===== config.mk =====
export PLATFORM = asap7
export DESIGN_NAME = fp_wb_arbiter_flat
export DESIGN_NICKNAME = d
export VERILOG_FILES = /design/src/rtl/fp_wb_arbiter_pkg.sv /design/src/rtl/fp_wb_arbiter_if.sv /design/src/rtl/fp_wb_arbiter_rr_priority_arbiter.sv /design/src/rtl/fp_wb_arbiter.sv /design/src/flat_wrapper.sv
export SDC_FILE = /design/constraint.sdc
export NUM_CORES = 1
export LEC_CHECK = 0
export ABC_CLOCK_PERIOD_IN_PS = 290
export BUFFER_PORTS_ARGS = -buffer_cell BUFx2_ASAP7_75t_R
export CAP_MARGIN = 0
export CORE_ASPECT_RATIO = 2
export CORE_UTILIZATION = 40
export CORNER = TC
export DETAILED_ROUTE_END_ITERATION = 7
export GPL_TIMING_DRIVEN = 1
export PLACE_DENSITY = 0.75
export SLEW_MARGIN = 20
export SYNTH_ARGS = -nofsm -noshare
export SYNTH_HDL_FRONTEND = slang
export SYNTH_SLANG_ARGS = --single-unit
export TNS_END_PERCENT = 1

===== constraint.sdc =====
# times in ps, capacitances in fF
create_clock -name clk -period 290 [get_ports clk]
set_clock_uncertainty 15 [all_clocks]
set_input_delay 14.5 -clock clk [delete_from_list [all_inputs] [get_ports clk]]
set_output_delay 14.5 -clock clk [all_outputs]
set_load 1 [all_outputs]

===== src/rtl/fp_wb_arbiter_pkg.sv =====
// FPU writeback arbiter shared types.
// Result/id types and the unit index helper.
package fp_wb_arbiter_pkg;

    localparam int MAX_UNITS = 8;
    localparam int ID_W      = 3;
    localparam int FLOPOCO_W = 34;

    typedef logic [ID_W-1:0]      id_t;
    typedef logic [FLOPOCO_W-1:0] flopoco_t;

    typedef logic [$clog2(MAX_UNITS)-1:0] fp_wb_unit_idx_t;

    // Next unit index, wrapping explicitly at n-1.
    function automatic fp_wb_unit_idx_t wrap_inc(fp_wb_unit_idx_t idx, int n);
        if (int'(idx) >= n - 1) return '0;
        return idx + 1'b1;
    endfunction

endpackage


===== src/rtl/fp_wb_arbiter_if.sv =====
// Unit writeback and commit-path bundle.
// master = arbiter side, slave = units plus commit path.
interface fp_wb_arbiter_if
    import fp_wb_arbiter_pkg::*;
#(
    parameter int NUM_UNITS  = 4,
    parameter int DATA_WIDTH = FLOPOCO_W,
    parameter int ID_WIDTH   = ID_W
);

    localparam int IDX_W = $clog2(NUM_UNITS);

    logic [NUM_UNITS-1:0]                 unit_done;
    logic [NUM_UNITS-1:0][DATA_WIDTH-1:0] unit_rd;
    logic [NUM_UNITS-1:0][ID_WIDTH-1:0]   unit_id;
    logic [NUM_UNITS-1:0]                 unit_ack;

    logic                  commit_valid;
    logic                  commit_ready;
    logic [DATA_WIDTH-1:0] commit_data;
    logic [ID_WIDTH-1:0]   commit_id;
    logic [IDX_W-1:0]      commit_unit;

    modport master (
        input  unit_done, unit_rd, unit_id, commit_ready,
        output unit_ack, commit_valid, commit_data,
        output commit_id, commit_unit
    );

    modport slave (
        output unit_done, unit_rd, unit_id, commit_ready,
        input  unit_ack, commit_valid, commit_data,
        input  commit_id, commit_unit
    );

endinterface


===== src/rtl/fp_wb_arbiter_rr_priority_arbiter.sv =====
// Combinational priority picker with optional rotating start.
// The rotation pointer is owned by the caller.
module rr_priority_arbiter
    import fp_wb_arbiter_pkg::*;
#(
    parameter int NUM_REQ     = 4,
    parameter int ROUND_ROBIN = 1,
    localparam int IDX_W      = $clog2(NUM_REQ)
) (
    input  logic [NUM_REQ-1:0] req,
    input  logic [IDX_W-1:0]   rr_ptr,
    output logic [NUM_REQ-1:0] grant,
    output logic [IDX_W-1:0]   idx,
    output logic               any_grant
);

    // Scan upward from the start point, first set request wins.
    always_comb begin
        int start;
        int j;
        grant     = '0;
        idx       = '0;
        any_grant = 1'b0;
        start     = (ROUND_ROBIN != 0) ? int'(rr_ptr) : 0;
        j         = 0;
        for (int k = 0; k < NUM_REQ; k++) begin
            j = start + k;
            if (j >= NUM_REQ) j = j - NUM_REQ;
            if (!any_grant && req[j[IDX_W-1:0]]) begin
                any_grant            = 1'b1;
                grant[j[IDX_W-1:0]]  = 1'b1;
                idx                  = j[IDX_W-1:0];
            end
        end
    end

endmodule


===== src/rtl/fp_wb_arbiter.sv =====
// FPU writeback collector: one winner per cycle into a
// registered commit stage with valid/ready backpressure.
module fp_wb_arbiter
    import fp_wb_arbiter_pkg::*;
#(
    parameter int NUM_UNITS   = 4,
    parameter int DATA_WIDTH  = FLOPOCO_W,
    parameter int ID_WIDTH    = ID_W,
    parameter int ROUND_ROBIN = 1
) (
    input logic            clk,
    input logic            rst,
    fp_wb_arbiter_if.master bus
);

    localparam int IDX_W = $clog2(NUM_UNITS);

    logic                  advance;
    logic                  any_grant;
    logic [NUM_UNITS-1:0]  grant;
    logic [IDX_W-1:0]      gidx;
    logic [IDX_W-1:0]      rr_ptr;
    logic [IDX_W-1:0]      rr_next;

    logic                  valid_q;
    logic [DATA_WIDTH-1:0] data_q;
    logic [ID_WIDTH-1:0]   id_q;
    logic [IDX_W-1:0]      unit_q;

    rr_priority_arbiter #(
        .NUM_REQ     (NUM_UNITS),
        .ROUND_ROBIN (ROUND_ROBIN)
    ) u_arb (
        .req       (bus.unit_done),
        .rr_ptr    (rr_ptr),
        .grant     (grant),
        .idx       (gidx),
        .any_grant (any_grant)
    );

    // Stage can take a new result when empty or draining.
    assign advance = !valid_q || bus.commit_ready;

    assign rr_next = IDX_W'(wrap_inc(fp_wb_unit_idx_t'(gidx), NUM_UNITS));

    assign bus.unit_ack = (advance && !rst) ? grant : '0;

    // Commit stage register and rotation pointer.
    always_ff @(posedge clk) begin
        if (rst) begin
            valid_q <= 1'b0;
            data_q  <= '0;
            id_q    <= '0;
            unit_q  <= '0;
            rr_ptr  <= '0;
        end else if (advance) begin
            valid_q <= any_grant;
            if (any_grant) begin
                data_q <= bus.unit_rd[gidx];
                id_q   <= bus.unit_id[gidx];
                unit_q <= gidx;
                rr_ptr <= rr_next;
            end
        end
    end

    assign bus.commit_valid = valid_q;
    assign bus.commit_data  = data_q;
    assign bus.commit_id    = id_q;
    assign bus.commit_unit  = unit_q;

    a_ack_onehot: assert property (
        @(posedge clk) $onehot0(bus.unit_ack));

    a_ack_done: assert property (
        @(posedge clk) (bus.unit_ack & ~bus.unit_done) == '0);

    a_hold: assert property (
        @(posedge clk) disable iff (rst)
        (bus.commit_valid && !bus.commit_ready) |=>
        ($stable(bus.commit_data) && $stable(bus.commit_id)));

endmodule


===== src/flat_wrapper.sv =====
// flat-port wrapper written by rule: the top's interface ports become plain ports
module fp_wb_arbiter_flat import fp_wb_arbiter_pkg::*;
#(
    parameter int NUM_UNITS   = 4,
    parameter int DATA_WIDTH  = FLOPOCO_W,
    parameter int ID_WIDTH    = ID_W,
    parameter int ROUND_ROBIN = 1
)
  (clk, rst, bus_unit_done, bus_unit_rd, bus_unit_id, bus_commit_ready, bus_unit_ack, bus_commit_valid, bus_commit_data, bus_commit_id, bus_commit_unit);
  fp_wb_arbiter_if #(.NUM_UNITS(NUM_UNITS), .DATA_WIDTH(DATA_WIDTH), .ID_WIDTH(ID_WIDTH)) bus_i ();
  input logic clk;
  input logic rst;
  input wire logic [$bits(bus_i.unit_done)-1:0] bus_unit_done;
  input wire logic [$bits(bus_i.unit_rd)-1:0] bus_unit_rd;
  input wire logic [$bits(bus_i.unit_id)-1:0] bus_unit_id;
  input wire logic [$bits(bus_i.commit_ready)-1:0] bus_commit_ready;
  output wire logic [$bits(bus_i.unit_ack)-1:0] bus_unit_ack;
  output wire logic [$bits(bus_i.commit_valid)-1:0] bus_commit_valid;
  output wire logic [$bits(bus_i.commit_data)-1:0] bus_commit_data;
  output wire logic [$bits(bus_i.commit_id)-1:0] bus_commit_id;
  output wire logic [$bits(bus_i.commit_unit)-1:0] bus_commit_unit;
  assign bus_i.unit_done = bus_unit_done;
  assign bus_i.unit_rd = bus_unit_rd;
  assign bus_i.unit_id = bus_unit_id;
  assign bus_i.commit_ready = bus_commit_ready;
  assign bus_unit_ack = bus_i.unit_ack;
  assign bus_commit_valid = bus_i.commit_valid;
  assign bus_commit_data = bus_i.commit_data;
  assign bus_commit_id = bus_i.commit_id;
  assign bus_commit_unit = bus_i.commit_unit;
  fp_wb_arbiter #(.NUM_UNITS(NUM_UNITS), .DATA_WIDTH(DATA_WIDTH), .ID_WIDTH(ID_WIDTH), .ROUND_ROBIN(ROUND_ROBIN)) u_core (.clk(clk), .rst(rst), .bus(bus_i));
endmodule

### Yosys cells after proc, flatten, opt, wreduce, memory -nomap -nowiden

Index checks and enable logic that the tools add are counted.

* bits in registers: 42
* input bits: 155
* word-level logic and storage cells: 85

* $add $sub $neg: 8
* order comparisons: 14
* multiplexer cells: 40
* bitwise operators: 3
* reductions and logical operators: 15

Operators by type and width (number)
* $bmux W34 S2: 1
* $mux W34: 1
* $mux W2: 10
* $mux W4: 5
* $lt A2 B3 Y1 const B: 5
* $mux W1: 13
* $or A4 B4 Y4: 3
* $ge A3 B3 Y1 const B: 3
* $bmux W1 S2: 4
* $demux W1 S2: 4
* $ge A2 B1 Y1 const B: 4
* $logic_and A1 B1 Y1: 8
* $sub A2 B1 Y2 const B: 4
* $add A2 B2 Y3 const B: 2
* $bmux W3 S2: 1
* $logic_not A1 Y1: 5
* $add A2 B1 Y3 const B: 1
* $ge A2 B3 Y1 const B: 1
* $mux W3: 1
* $add A2 B1 Y2 const B: 1
* $ge A2 B2 Y1 const B: 1
* $reduce_and A2 Y1: 1
* $logic_or A1 B1 Y1: 1

### Longest topological paths before layout

Gate-level depths: netlist of the first run.

* depth in word-level cells: 17
* mapped depth: 9
* depth with buffers taken out: 6

### Hierarchy

Synthesis of the first run repeated with hierarchy kept, for this count alone.

* cells, all modules: 349
* area, all modules: 49.820 µm²

By module, submodules not included
* fp_wb_arbiter: instances 1, cells an instance 320, area an instance 46.583 µm², sequential area each 12.247 µm²
* rr_priority_arbiter: instances 1, cells an instance 29, area an instance 3.237 µm², sequential area each 0.000 µm²

### Worst setup path after synthesis of the first run

Ideal clock, no wire load.

* path kind: register -> register
* start point: reg u_core.rr_ptr[1]
* end point: reg u_core.data_q[10], in the netlist u_core.bus.commit_data[10]
* library setup time: 21.5 ps
* arrival time: 267.3 ps
* required time: 253.5 ps
* slack: -13.8 ps
* cell stages (with the launch flop): 10
* path through: DFFHQNx1 -> BUFx6f -> AND2x4 -> AO21x1 -> AOI221x1 -> BUFx3 -> BUFx3 -> NAND2x1 -> AO21x1 -> AOI21x1

* cells in the longest elaborated chain, start to end: 16
* elaborated cells between the ends (all ways): 40

Ends and longest elaborated chain
* start, declared: line fp_wb_arbiter.sv:22 `logic [IDX_W-1:0] rr_ptr;`
* start signal, assigned: line fp_wb_arbiter.sv:62 `rr_ptr <= rr_next;`
* parallel branches: the longest is 16 deep, another holds $add A2 B1 Y3
* end signal, assigned: line fp_wb_arbiter.sv:59 `data_q <= bus.unit_rd[gidx];`
* end, declared: line fp_wb_arbiter.sv:26 `logic [DATA_WIDTH-1:0] data_q;`

Several ways; the timed one is not identified. The select of a mux whose other input is x is not followed.
A chain may end at the register's enable or synchronous reset.

### Worst setup path after layout of the first run

* start point: reg u_core.rr_ptr[1]
* end point: reg u_core.data_q[11], in the netlist u_core.bus.commit_data[11]

Same word-level chain as after synthesis.

==> out/qor.csv, run 1 <==
metric,value,unit
totalNegativeSetupSlack,-294.5,ps
run_status,"finished, violations left",
rsz0062_at_grt,true,
routedWlPerCell,1.884,microns
die_height,17.48,microns
place.port_buffers,198,
area_growth,65.24,%
power_density,9490,mW/mm^2
worstSetupEndpointType,flop,
cts_tree,done,
grt_pass1_vias,5427,
drt_iter0_markers,102,
placed_area,66.63,sq um
slowest_stage,DFFHQNx1,
grt_use_total,0.1157,
post-route-period-util,1.048,
start_util,0.4062,
rows,57,
totalWireLength,1647,microns
yosysSeqAreaShare,0.2555,
grt_overflow,0,
routed-wl-m4,217,microns
via_per_inst,6.224,
fmax,3290,MHz
crit_arrival,345,ps
leakage,71.24,nW
instances_no_fill,874,
grt_pass1_wl,2534,microns
h-tree-depth,2,
ios,199,
syn_inst,422,
path_max_fanout,21,
yosys.cell_types.count,29,
criticalPathCategory,flop to flop,
grt_max_degree,34,
hold_class,input port to flop,
clock_path_buffers,2,
dieWidth,9.741,microns
syn_area_per_cell,0.1136,sq um
cts_buffers,5,
finalNetCount,914,
dp_slack,-12.32,ps
setup_slack,-13.99,ps
post-route-min-period,304.0,ps
drive_above_1_share,0.6671,
failed_checks,negative setup slack,
path_clk_slew,27,ps
place.gp.congestion,0.5563,
root_buffer,BUFx4,
timing.slew.headroom,0.6766,
dr_total_vias,5440,
hpwl,1072,microns
worstPathRequired,331,ps
setup_viol,38,
slew_violations,0,
top_layer,M5,
clock_sinks,42,
clk_latency,59,ps
finalHoldViolCount,0,
wl_m2,549,microns
die_area,170.3,sq um
critPathLaunchType,flop,
dr.pass1.iters,4,
ant_nets,0,
tightestPinTransition,103.5,ps
ys_seq_elements,42,
drc,0,
max_cap_viol_count,0,
cp_slowest_stage_delay,68,ps
yosysWarnings,1,
dpl.cell_count,734,
fill_cells,567,
irDropWorstVdd,3.918,mV
num_antenna_cells,0,
syn_nets,577,
final_area,79.21,sq um
crit_chain,BUFx3 -> AND3x4 -> AO221x2 -> BUFx12f -> AND2x2 -> OR3x1 -> OA211x2,
route.m3.wl,778,microns
netlist_area,47.94,sq um
core,118.0,sq um
-- per-stage QoR --
stage	utilization	power, W	hold slack (ps)
global placement	0.5646	0.0005297	43.76
global route	0.6712	0.0007733	0.02812
detailed placement	0.5646	0.0005320	44.30
floorplan	-	0.0004378	21.59
finish	0.6712	0.0007517	1.223
CTS	0.6621	0.0007381	0.2275
-- Yosys cell counts (all sizes together) --
cell	instances	area, sq um
AO21	57	4.986
AOI21	12	1.400
DFFHQN	42	12.25
OA21	23	2.347
AND4	1	0.1021
OAI21	6	0.6998
OAI22	1	0.1458
AND3	7	0.6124
NOR2	22	1.925
AOI22	10	1.458
AO22	12	1.575
AOI221	1	0.2041
BUF	35	3.062
OA211	16	1.866
NAND2	24	2.100
AO221	8	1.181
AO222	12	2.100
OR4	1	0.1021
AOI211	2	0.3499
OR3	9	0.7873
INV	47	2.100
AND2	74	6.590
-- sequential cells by signal, indices dropped and copies added (netlist names) --
| signal | flops |
|---|---|
| u_core.bus.commit_data | 34 |
| u_core.bus.commit_unit | 2 |
| u_core.bus.commit_valid | 1 |
| u_core.bus.commit_id | 3 |
| u_core.rr_ptr | 2 |
-- layer usage --
layer | up-vias | global-route usage
M7 | - | 0
M3 | 487 | 0.2384
M5 | 0 | 0.04680
M1 | 2132 | -
M6 | 0 | 0
M2 | 2711 | 0.2362
M4 | 110 | 0.04175
-- what timing repair did --
item / in CTS / in global routing
resized for setup: 17 / 13
pin swaps: 8 / 9
hold endpoints to repair: 42 / 4
setup endpoints to repair: 31 / 43
setup buffers: 13 / 2
hold buffers: 111 / 4
gates cloned: 2 / 0
-- critical path: cells and delay by family, from the launching register on --
kind | cells | cell delay [ps]
AOI/OAI and AO/OA | 2 | 82
buffers and inverters | 2 | 58
DFF | 1 | 68
and+or+nand+nor | 3 | 76
-- where the power goes --
| group | internal (W) | leakage [nW] | switching, W |
|---|---|---|---|
| sequential | 0.000206 | 9.50 | 0.0000124 |
| combinational | 0.000212 | 59.6 | 0.000154 |
| clock | 0.000101 | 2.11 | 0.0000650 |
| total | 0.000520 | 71.2 | 0.000232 |
-- cell usage in the layout (no fill, tap or decap), types with 2 or more instances in the layout --
cell type  count
DFFHQNx1      42
OAI21x1        6
BUFx24         2
BUFx2        309
INVx1         44
AND2x2        67
AO221x1        7
AOI22x1       10
AO22x1         9
AOI21x1       12
AND3x1         6
BUFx6f        18
OA211x2       16
NAND2x1       23
AO21x1        57
INVx3          2
OA21x2        23
BUFx4          5
AO222x2       12
AND2x4         7
NOR2x1        22
AO22x2         3
BUFx3         34
INVx2          2
AOI211x1       2
OR3x1          9
BUFx12f        3
-- area by class of cell --
type	count	area, sq um	area share
tap	114	3.324	0.04197
clock inverter	1	0.07290	0.0009203
clock buffer	7	1.385	0.01749
multi-input combinational	298	31.04	0.3919
sequential	42	12.25	0.1546
inverter	47	2.114	0.02669
timing repair buffer	365	29.03	0.3665
-- kinds of logic (layout without fill, tap and decap cells) --
family | Yosys count | in the layout | share of synthesized area
flops | 42 | 42 | 0.2555
simple gates | 138 | 138 | 0.2549
compound gates | 160 | 160 | 0.3820
buf+inv | 82 | 420 | 0.1077
-- worst paths after layout --
kind,start,to,slack (ps),cells past startpoint
worst max-delay path,u_core.rr_ptr[1]$_SDFFE_PP0P_,u_core.bus.commit_data[11]$_SDFFE_PP0P_,-14,7
worst min-delay path,bus_unit_rd[35],u_core.bus.commit_data[1]$_SDFFE_PP0P_,1,4
worst max register to register,u_core.rr_ptr[1]$_SDFFE_PP0P_,u_core.bus.commit_data[11]$_SDFFE_PP0P_,-14,7
worst min register to register,u_core.bus.commit_data[14]$_SDFFE_PP0P_,u_core.bus.commit_data[14]$_SDFFE_PP0P_,52,3
No activity file was read; power rests on OpenSTA's default activity.
==> inputs of run 2 (changes only) <==
--- a/config.mk
+++ b/config.mk
@@ -13,9 +13,11 @@
 export CORNER = TC
 export DETAILED_ROUTE_END_ITERATION = 7
 export GPL_TIMING_DRIVEN = 1
-export PLACE_DENSITY = 0.75
+export PLACE_DENSITY = 0.74
 export SLEW_MARGIN = 20
 export SYNTH_ARGS = -nofsm -noshare
 export SYNTH_HDL_FRONTEND = slang
+export SYNTH_HIERARCHICAL = 1
+export SYNTH_MINIMUM_KEEP_SIZE = 0
 export SYNTH_SLANG_ARGS = --single-unit
 export TNS_END_PERCENT = 1
==> run 2 against run 1 <==
  * Critical path depth is 2 higher
  * Non-clock buffer count up 23
  * Synthesized area grew 3.9%
  * Critical endpoint is now u_core/bus.commit_data[30]$_SDFFE_PP0P_
  * Sequential share of layout area is 0.76 points lower
  * Total power rose by 5.4%
  * Final cell count is 5.0% lower
  * Core utilization grew 0.80 points
  * Combinational power up 16%
  * The run still ends with negative setup slack unresolved
  * Maximum frequency fell by 0.73%
  * Critical path type unchanged
  * Flip-flop and latch count unchanged
  * Routed wire length up 5.3%
==> out/qor.csv, run 2 <==
metric,value,unit,change
crit_arrival,336,ps,was 345 ps
worstSetupEndpointType,flop,,unchanged
finalHoldViolCount,0,,unchanged
mostFrequentLayoutCells,"BUFx2, AO211x2, AND2x2, INVx1, DFFHQNx1",,"was BUFx2, AND2x2, AO21x1, INVx1, DFFHQNx1"
totalWireLength,1734,microns,was 1647 microns
power,0.0007919,W,was 0.0007517 W
startpoint,u_core/rr_ptr[1]$_SDFFE_PP0P_,,was u_core.rr_ptr[1]$_SDFFE_PP0P_
hpwl,1012,microns,was 1072 microns
largest_reg_flops,34,,unchanged
path_clk_slew,27,ps,about the same
h-tree-depth,2,,unchanged
endpoint,u_core/bus.commit_data[30]$_SDFFE_PP0P_,,was u_core.bus.commit_data[11]$_SDFFE_PP0P_
cts_tree,done,,unchanged
setup_slack,-16.22,ps,was -13.99 ps
criticalPathCategory,flop to flop,,unchanged
crit_chain,INVx2 -> INVx8 -> AO221x1 -> AOI22x1 -> BUFx3 -> BUFx6f -> AND2x2 -> AO211x2 -> AO32x1,,was BUFx3 -> AND3x4 -> AO221x2 -> BUFx12f -> AND2x2 -> OR3x1 -> OA211x2
irDropWorstVdd,3.766,mV,was 3.918 mV
syn_area_per_cell,0.1428,sq um,was 0.1136 sq um
r2r-start,u_core/rr_ptr[1]$_SDFFE_PP0P_,,was u_core.rr_ptr[1]$_SDFFE_PP0P_
placed_area,67.83,sq um,was 66.63 sq um
clock_sinks,42,,unchanged
start_util,0.4063,,was 0.4062
critPathLaunchType,flop,,unchanged
routedWlPerCell,2.089,microns,was 1.884 microns
grt_max_degree,48,,was 34
fin_util,0.6792,,was 0.6712
grt_overflow,0,,unchanged
timing.slew.headroom,0.7653,,was 0.6766
rows,58,,was 57
route.m3.wl,848,microns,was 778 microns
drc,0,,unchanged
leakage,70.76,nW,was 71.24 nW
dr.pass1.iters,3,,was 4
final_common_cell,BUFx2,,unchanged
grt_pass1_vias,4848,,"was 5,427"
rsz0062_at_grt,true,,unchanged
fmax,3266,MHz,was 3290 MHz
r2r_cells,9,,was 7
syn_nets,504,,was 577
max_cap_viol_count,0,,unchanged
post-route-period-util,1.056,,was 1.048
final_area,83.28,sq um,was 79.21 sq um
drive_above_1_share,0.7969,,was 0.6671
failed_checks,negative setup slack,,unchanged
routed-wl-m4,225,microns,was 217 microns
reg2reg_slack,-16,ps,was -14 ps
grt_use_total,0.1091,,was 0.1157
via_per_inst,6.230,,was 6.224
r2r-end,u_core/bus.commit_data[30]$_SDFFE_PP0P_,,was u_core.bus.commit_data[11]$_SDFFE_PP0P_
yosysMostFrequentCell,AND2x2,,unchanged
run_status,"finished, violations left",,unchanged
async_flop_share,0,,unchanged
wl_m2,598,microns,was 549 microns
setup_viol,41,,was 38
path_max_fanout,6,,was 21
dieWidth,9.891,microns,was 9.741 microns
place.gp.congestion,0.5517,,was 0.5563
yosysTopAreaCell,AO211x2,,was DFFHQNx1
dr_total_vias,5171,,"was 5,440"
clock_path_buffers,2,,unchanged
cp_slowest_stage_delay,60,ps,was 68 ps
synthFlopType,DFFHQNx1,,unchanged
area_growth,67.16,%,was 65.24%
finalNetCount,868,,was 914
die_area,175.9,sq um,was 170.3 sq um
post-route-min-period,306.2,ps,was 304.0 ps
syn_inst,349,,was 422
yosysSeqAreaShare,0.2458,,was 0.2555
num_antenna_cells,0,,unchanged
cts_buffers,5,,unchanged
netlist_top_cells_count,"AND2x2, AO211x2, INVx1",,"was AND2x2, AO21x1, INVx1"
fill_cells,512,,was 567
netlist_area,49.82,sq um,was 47.94 sq um
die_height,17.78,microns,was 17.48 microns
yosys.cell_types.count,26,,was 29
ys_seq_elements,42,,unchanged
drt_iter0_markers,68,,was 102
worstPathRequired,319,ps,was 331 ps
hold_class,input port to flop,,unchanged
synth_top_cell_area_share,0.3465,,was 0.2555
synth.area.top_cells,"AO211x2, DFFHQNx1, AND2x2",,"was DFFHQNx1, AND2x2, AO21x1"
power_density,9509,mW/mm^2,was 9490 mW/mm^2
core,122.6,sq um,was 118.0 sq um
tightestPinTransition,75.11,ps,was 103.5 ps
ios,199,,unchanged
place.port_buffers,198,,unchanged
grt_pass1_wl,2471,microns,was 2534 microns
ant_nets,0,,unchanged
slew_violations,0,,unchanged
slowest_stage,DFFHQNx1,,unchanged
root_buffer,BUFx4,,unchanged
yosysWarnings,34,,was 1
clk_latency,57,ps,was 59 ps
## run 2: changes by cell type after synthesis, moves of 20 or more
cell / before / now
AO21x1: 57 / 6
OA21x2: 23 / 2
AO32x1: 0 / 37
NAND2x1: 24 / 4
NOR2x1: 22 / 2
AO211x2: 0 / 74
## run 2: repair_timing
action                                  4_1_cts  5_1_grt
endpoints found under the setup margin       41       42
hold endpoints to repair                     40       20
gates resized for setup                      22       24
setup buffers                                 1        3
cloned                                        3        4
pin swaps                                     2        6
hold buffers                                135       20
## run 2: where the power goes
| part | leakage [nW] | switching [W] | total, W | internal (W) |
|---|---|---|---|---|
| combinational | 59.5 | 0.000180 | 0.000424 | 0.000244 |
| sequential | 9.53 | 0.00000857 | 0.000220 | 0.000211 |
| clock | 1.76 | 0.0000623 | 0.000149 | 0.0000862 |
## run 2: cell type report
| cell class | count | area, sq um | share of cell area |
|---|---|---|---|
| inverter | 50 | 2.449 | 0.02941 |
| sequential | 42 | 12.25 | 0.1471 |
| tap | 116 | 3.383 | 0.04062 |
| timing repair buffer | 388 | 30.79 | 0.3697 |
| multi-input combinational | 226 | 33.14 | 0.3979 |
| clock buffer | 8 | 1.268 | 0.01523 |
## run 2: critical path, delay by kind of cell (launching register included)
| kind | cells | cell delay [ps] |
|---|---|---|
| flops | 1 | 60 |
| simple gates | 1 | 21 |
| buf+inv | 4 | 89 |
| compound gates | 4 | 105 |
## run 2: worst min path at each step
stage,startpoint,cells after the start,end
after CTS,bus_unit_rd[48],4,u_core/bus.commit_data[14]$_SDFFE_PP0P_
after global placement,bus_commit_ready,3,u_core/bus.commit_valid$_SDFFE_PP0P_
after floorplan,bus_commit_ready,2,u_core/bus.commit_valid$_SDFFE_PP0P_
after global routing,bus_unit_id[7],4,u_core/bus.commit_id[1]$_SDFFE_PP0P_
after detailed placement,bus_commit_ready,3,u_core/bus.commit_valid$_SDFFE_PP0P_
final,rst,4,u_core/bus.commit_valid$_SDFFE_PP0P_
## run 2: layer usage
metal  vias up  GRT usage  share of wire
M1        1997          -              -
M2        2650     0.2342           0.34
M3         452     0.2188           0.49
M4          72    0.04925           0.13
M5           0    0.03135          0.036
M6           0          0              0
M7           -          0              0
## run 2: cell families (layout without fill, tap and decap cells)
group,after synthesis,in the layout,synth area share
AOI/OAI and AO/OA,138,138,0.4960
xor gates and xnor gates,1,1,0.003219
buffers and inverters,81,446,0.09950
DFF,42,42,0.2458
and+or+nand+nor,87,87,0.1554
## run 2: per-stage QoR
step                      setup WS [ps]  hold WS (ps)  cells  setup TNS, ps
after CTS                        -9.239       -0.7880    804         -270.8
after global routing             -25.55        0.1167    830         -777.7
after floorplan                  -17.47         18.96    349         -631.0
after detailed placement         -9.883         40.24    657         -213.2
final                            -16.22         1.916    830         -431.3
after global placement           -4.846         39.75    657         -101.9
==> inputs of run 3 (changes only) <==
--- a/config.mk
+++ b/config.mk
@@ -13,11 +13,11 @@
 export CORNER = TC
 export DETAILED_ROUTE_END_ITERATION = 7
 export GPL_TIMING_DRIVEN = 1
-export PLACE_DENSITY = 0.74
+export PLACE_DENSITY = 0.76
+export SKIP_LAST_GASP = 1
 export SLEW_MARGIN = 20
 export SYNTH_ARGS = -nofsm -noshare
 export SYNTH_HDL_FRONTEND = slang
 export SYNTH_HIERARCHICAL = 1
 export SYNTH_MINIMUM_KEEP_SIZE = 0
 export SYNTH_SLANG_ARGS = --single-unit
-export TNS_END_PERCENT = 1
==> run 3 against run 2 <==
  * Routed wire length up 0.58%
  * Non-clock buffer count decreased by 7
  * Setup slack improved by 2.2 ps
  * The flow still finishes with violations (negative setup slack)
  * Die area is the same
  * Critical endpoint is now u_core/bus.commit_data[33]$_SDFFE_PP0P_
  * Total power fell by 2.4%
  * Sequential power about the same
  * Register-to-register slack improved by 2 ps
==> out/qor.csv, run 3 (synthesis results as in run 2) <==
metric,value,unit,change
grt_pass1_wl,2492,microns,was 2471 microns
irDropWorstVdd,2.725,mV,was 3.766 mV
worstSetupEndpointType,flop,,unchanged
path_max_fanout,10,,was 6
wl_m2,596,microns,was 598 microns
reg2reg_slack,-14,ps,was -16 ps
run_status,"finished, violations left",,unchanged
crit_chain,INVx2 -> INVx8 -> AO221x1 -> AOI22x1 -> BUFx6f -> BUFx4f -> AND2x2 -> AO211x2 -> AO32x1,,was INVx2 -> INVx8 -> AO221x1 -> AOI22x1 -> BUFx3 -> BUFx6f -> AND2x2 -> AO211x2 -> AO32x1
worstPathRequired,321,ps,was 319 ps
slew_violations,0,,unchanged
slowest_stage,DFFHQNx1,,unchanged
drive_above_1_share,0.7949,,was 0.7969
power_density,9235,mW/mm^2,was 9509 mW/mm^2
ios,199,,unchanged
dr.pass1.iters,4,,was 3
ant_nets,0,,unchanged
die_area,175.9,sq um,unchanged
mostFrequentLayoutCells,"BUFx2, AND2x2, AO211x2, INVx1, DFFHQNx1",,"was BUFx2, AO211x2, AND2x2, INVx1, DFFHQNx1"
grt_max_degree,38,,was 48
totalWireLength,1744,microns,was 1734 microns
post-route-period-util,1.048,,was 1.056
root_buffer,BUFx4,,unchanged
clock_path_buffers,2,,unchanged
drt_iter0_markers,82,,was 68
routed-wl-m4,237,microns,was 225 microns
grt_use_total,0.1113,,was 0.1091
hold_class,input port to flop,,unchanged
finalHoldViolCount,0,,unchanged
route.m3.wl,844,microns,was 848 microns
grt_pass1_vias,4936,,"was 4,848"
pwr-share-seq,0.284,,was 0.277
setup_slack,-14.05,ps,was -16.22 ps
final_common_cell,BUFx2,,unchanged
hold_slack,0.5626,ps,was 1.916 ps
post-route-min-period,304.1,ps,was 306.2 ps
via_per_inst,6.153,,was 6.230
timing.slew.headroom,0.7175,,was 0.7653
leakage,72.57,nW,was 70.76 nW
hpwl,1018,microns,was 1012 microns
cp_slowest_stage_delay,61,ps,was 60 ps
dieWidth,9.891,microns,unchanged
finalNetCount,862,,was 868
core,122.6,sq um,unchanged
tightestPinTransition,90.40,ps,was 75.11 ps
fmax,3289,MHz,was 3266 MHz
drc,0,,unchanged
cts_buffers,5,,unchanged
combPwrFrac,0.588,,was 0.535
crit_arrival,335,ps,was 336 ps
dr_total_vias,5064,,"was 5,171"
rows,58,,unchanged
clkPwrFrac,0.127,,was 0.188
criticalPathCategory,flop to flop,,unchanged
critPathLaunchType,flop,,unchanged
path_clk_slew,26,ps,was 27 ps
setup_viol,41,,unchanged
clock_sinks,42,,unchanged
place.gp.congestion,0.5484,,was 0.5517
clk_latency,58,ps,was 57 ps
start_util,0.4063,,unchanged
dpl.cell_count,657,,unchanged
h-tree-depth,2,,unchanged
internal_power,0.0005196,W,was 0.0005409 W
cts_tree,done,,unchanged
die_height,17.78,microns,unchanged
instances_no_fill,823,,was 830
area_growth,68.01,%,was 67.16%
largest_reg_flops,34,,unchanged
totalNegativeSetupSlack,-445.1,ps,was -431.3 ps
place.port_buffers,198,,unchanged
failed_checks,negative setup slack,,unchanged
grt_overflow,0,,unchanged
rsz0062_at_grt,true,,unchanged
switchingPower,0.0002533,W,was 0.0002509 W
max_cap_viol_count,0,,unchanged
switching_share,0.3277,,was 0.3169
num_antenna_cells,0,,unchanged
routedWlPerCell,2.119,microns,was 2.089 microns
[run 3: cell count changes in the layout (fill, tap and decap cells not counted), sizes merged]
cell,change
INV,+2
BUF,-9
[run 3: power groups by stage]
stage / Sequential (W) / Combinational (W) / Clock, W
finish: 0.000220 / 0.000455 / 0.0000984
global route: 0.000221 / 0.000470 / 0.000105
CTS: 0.000219 / 0.000407 / 0.000100
detailed placement: 0.000227 / 0.000343 / 0
global placement: 0.000226 / 0.000340 / 0
floorplan: 0.000226 / 0.000255 / 0
[run 3: path summary, 6_finish.rpt]
| check | startpoint | to | depth (start not counted) |
|---|---|---|---|
| worst min register to register | u_core/bus.commit_data[6]$_SDFFE_PP0P_ | u_core/bus.commit_data[6]$_SDFFE_PP0P_ | 2 |
| worst min-delay path | bus_unit_rd[52] | u_core/bus.commit_data[18]$_SDFFE_PP0P_ | 4 |
| worst max-delay path | u_core/rr_ptr[1]$_SDFFE_PP0P_ | u_core/bus.commit_data[33]$_SDFFE_PP0P_ | 9 |
| worst max register to register | u_core/rr_ptr[1]$_SDFFE_PP0P_ | u_core/bus.commit_data[33]$_SDFFE_PP0P_ | 9 |
[run 3: repair_timing]
item,in CTS,in global routing
gates cloned,4,10
gates resized for setup,20,30
endpoints found under the hold margin,40,10
setup buffers,3,7
hold buffers,126,10
setup endpoints to repair,41,41
pin swaps,4,2
[run 3: final cells by class]
| cell class | instances | area [sq um] |
|---|---|---|
| Inverter | 50 | 2.479 |
| Fill cell | 517 | 38.91 |
| Clock buffer | 6 | 0.6269 |
| Timing Repair Buffer | 381 | 32.08 |
| Timing Repair inverter | 1 | 0.08748 |
| Tap cell | 116 | 3.383 |
| Sequential cell | 42 | 12.25 |
| Clock inverter | 1 | 0.07290 |
| Multi-Input combinational cell | 226 | 32.73 |
[run 3: critical path, delay by kind of cell, from the launching register on]
kind / cells / cell delay (ps)
compound gates: 4 / 101
buf+inv: 4 / 92
flops: 1 / 61
simple gates: 1 / 22
[run 3: stage by stage]
step | worst slack [ps] | power [W] | util | instance area (sq um)
after global routing | -19.21 | 0.0007962 | 0.6826 | 83.70
after CTS | -7.874 | 0.0007270 | 0.6543 | 80.23
after detailed placement | -15.73 | 0.0005694 | 0.5552 | 68.07
after floorplan | -17.47 | 0.0004814 | - | 50.59
final | -14.05 | 0.0007730 | 0.6826 | 83.70
after global placement | -11.84 | 0.0005659 | 0.5552 | 68.07
[run 3: layer usage]
| layer | vias up | GRT usage | share of wire |
|---|---|---|---|
| M1 | 1984 | - | - |
| M2 | 2581 | 0.2263 | 0.34 |
| M3 | 429 | 0.2258 | 0.48 |
| M4 | 68 | 0.06173 | 0.14 |
| M5 | 2 | 0.03112 | 0.037 |
| M6 | 0 | 0 | 0 |
| M7 | - | 0 | 0 |
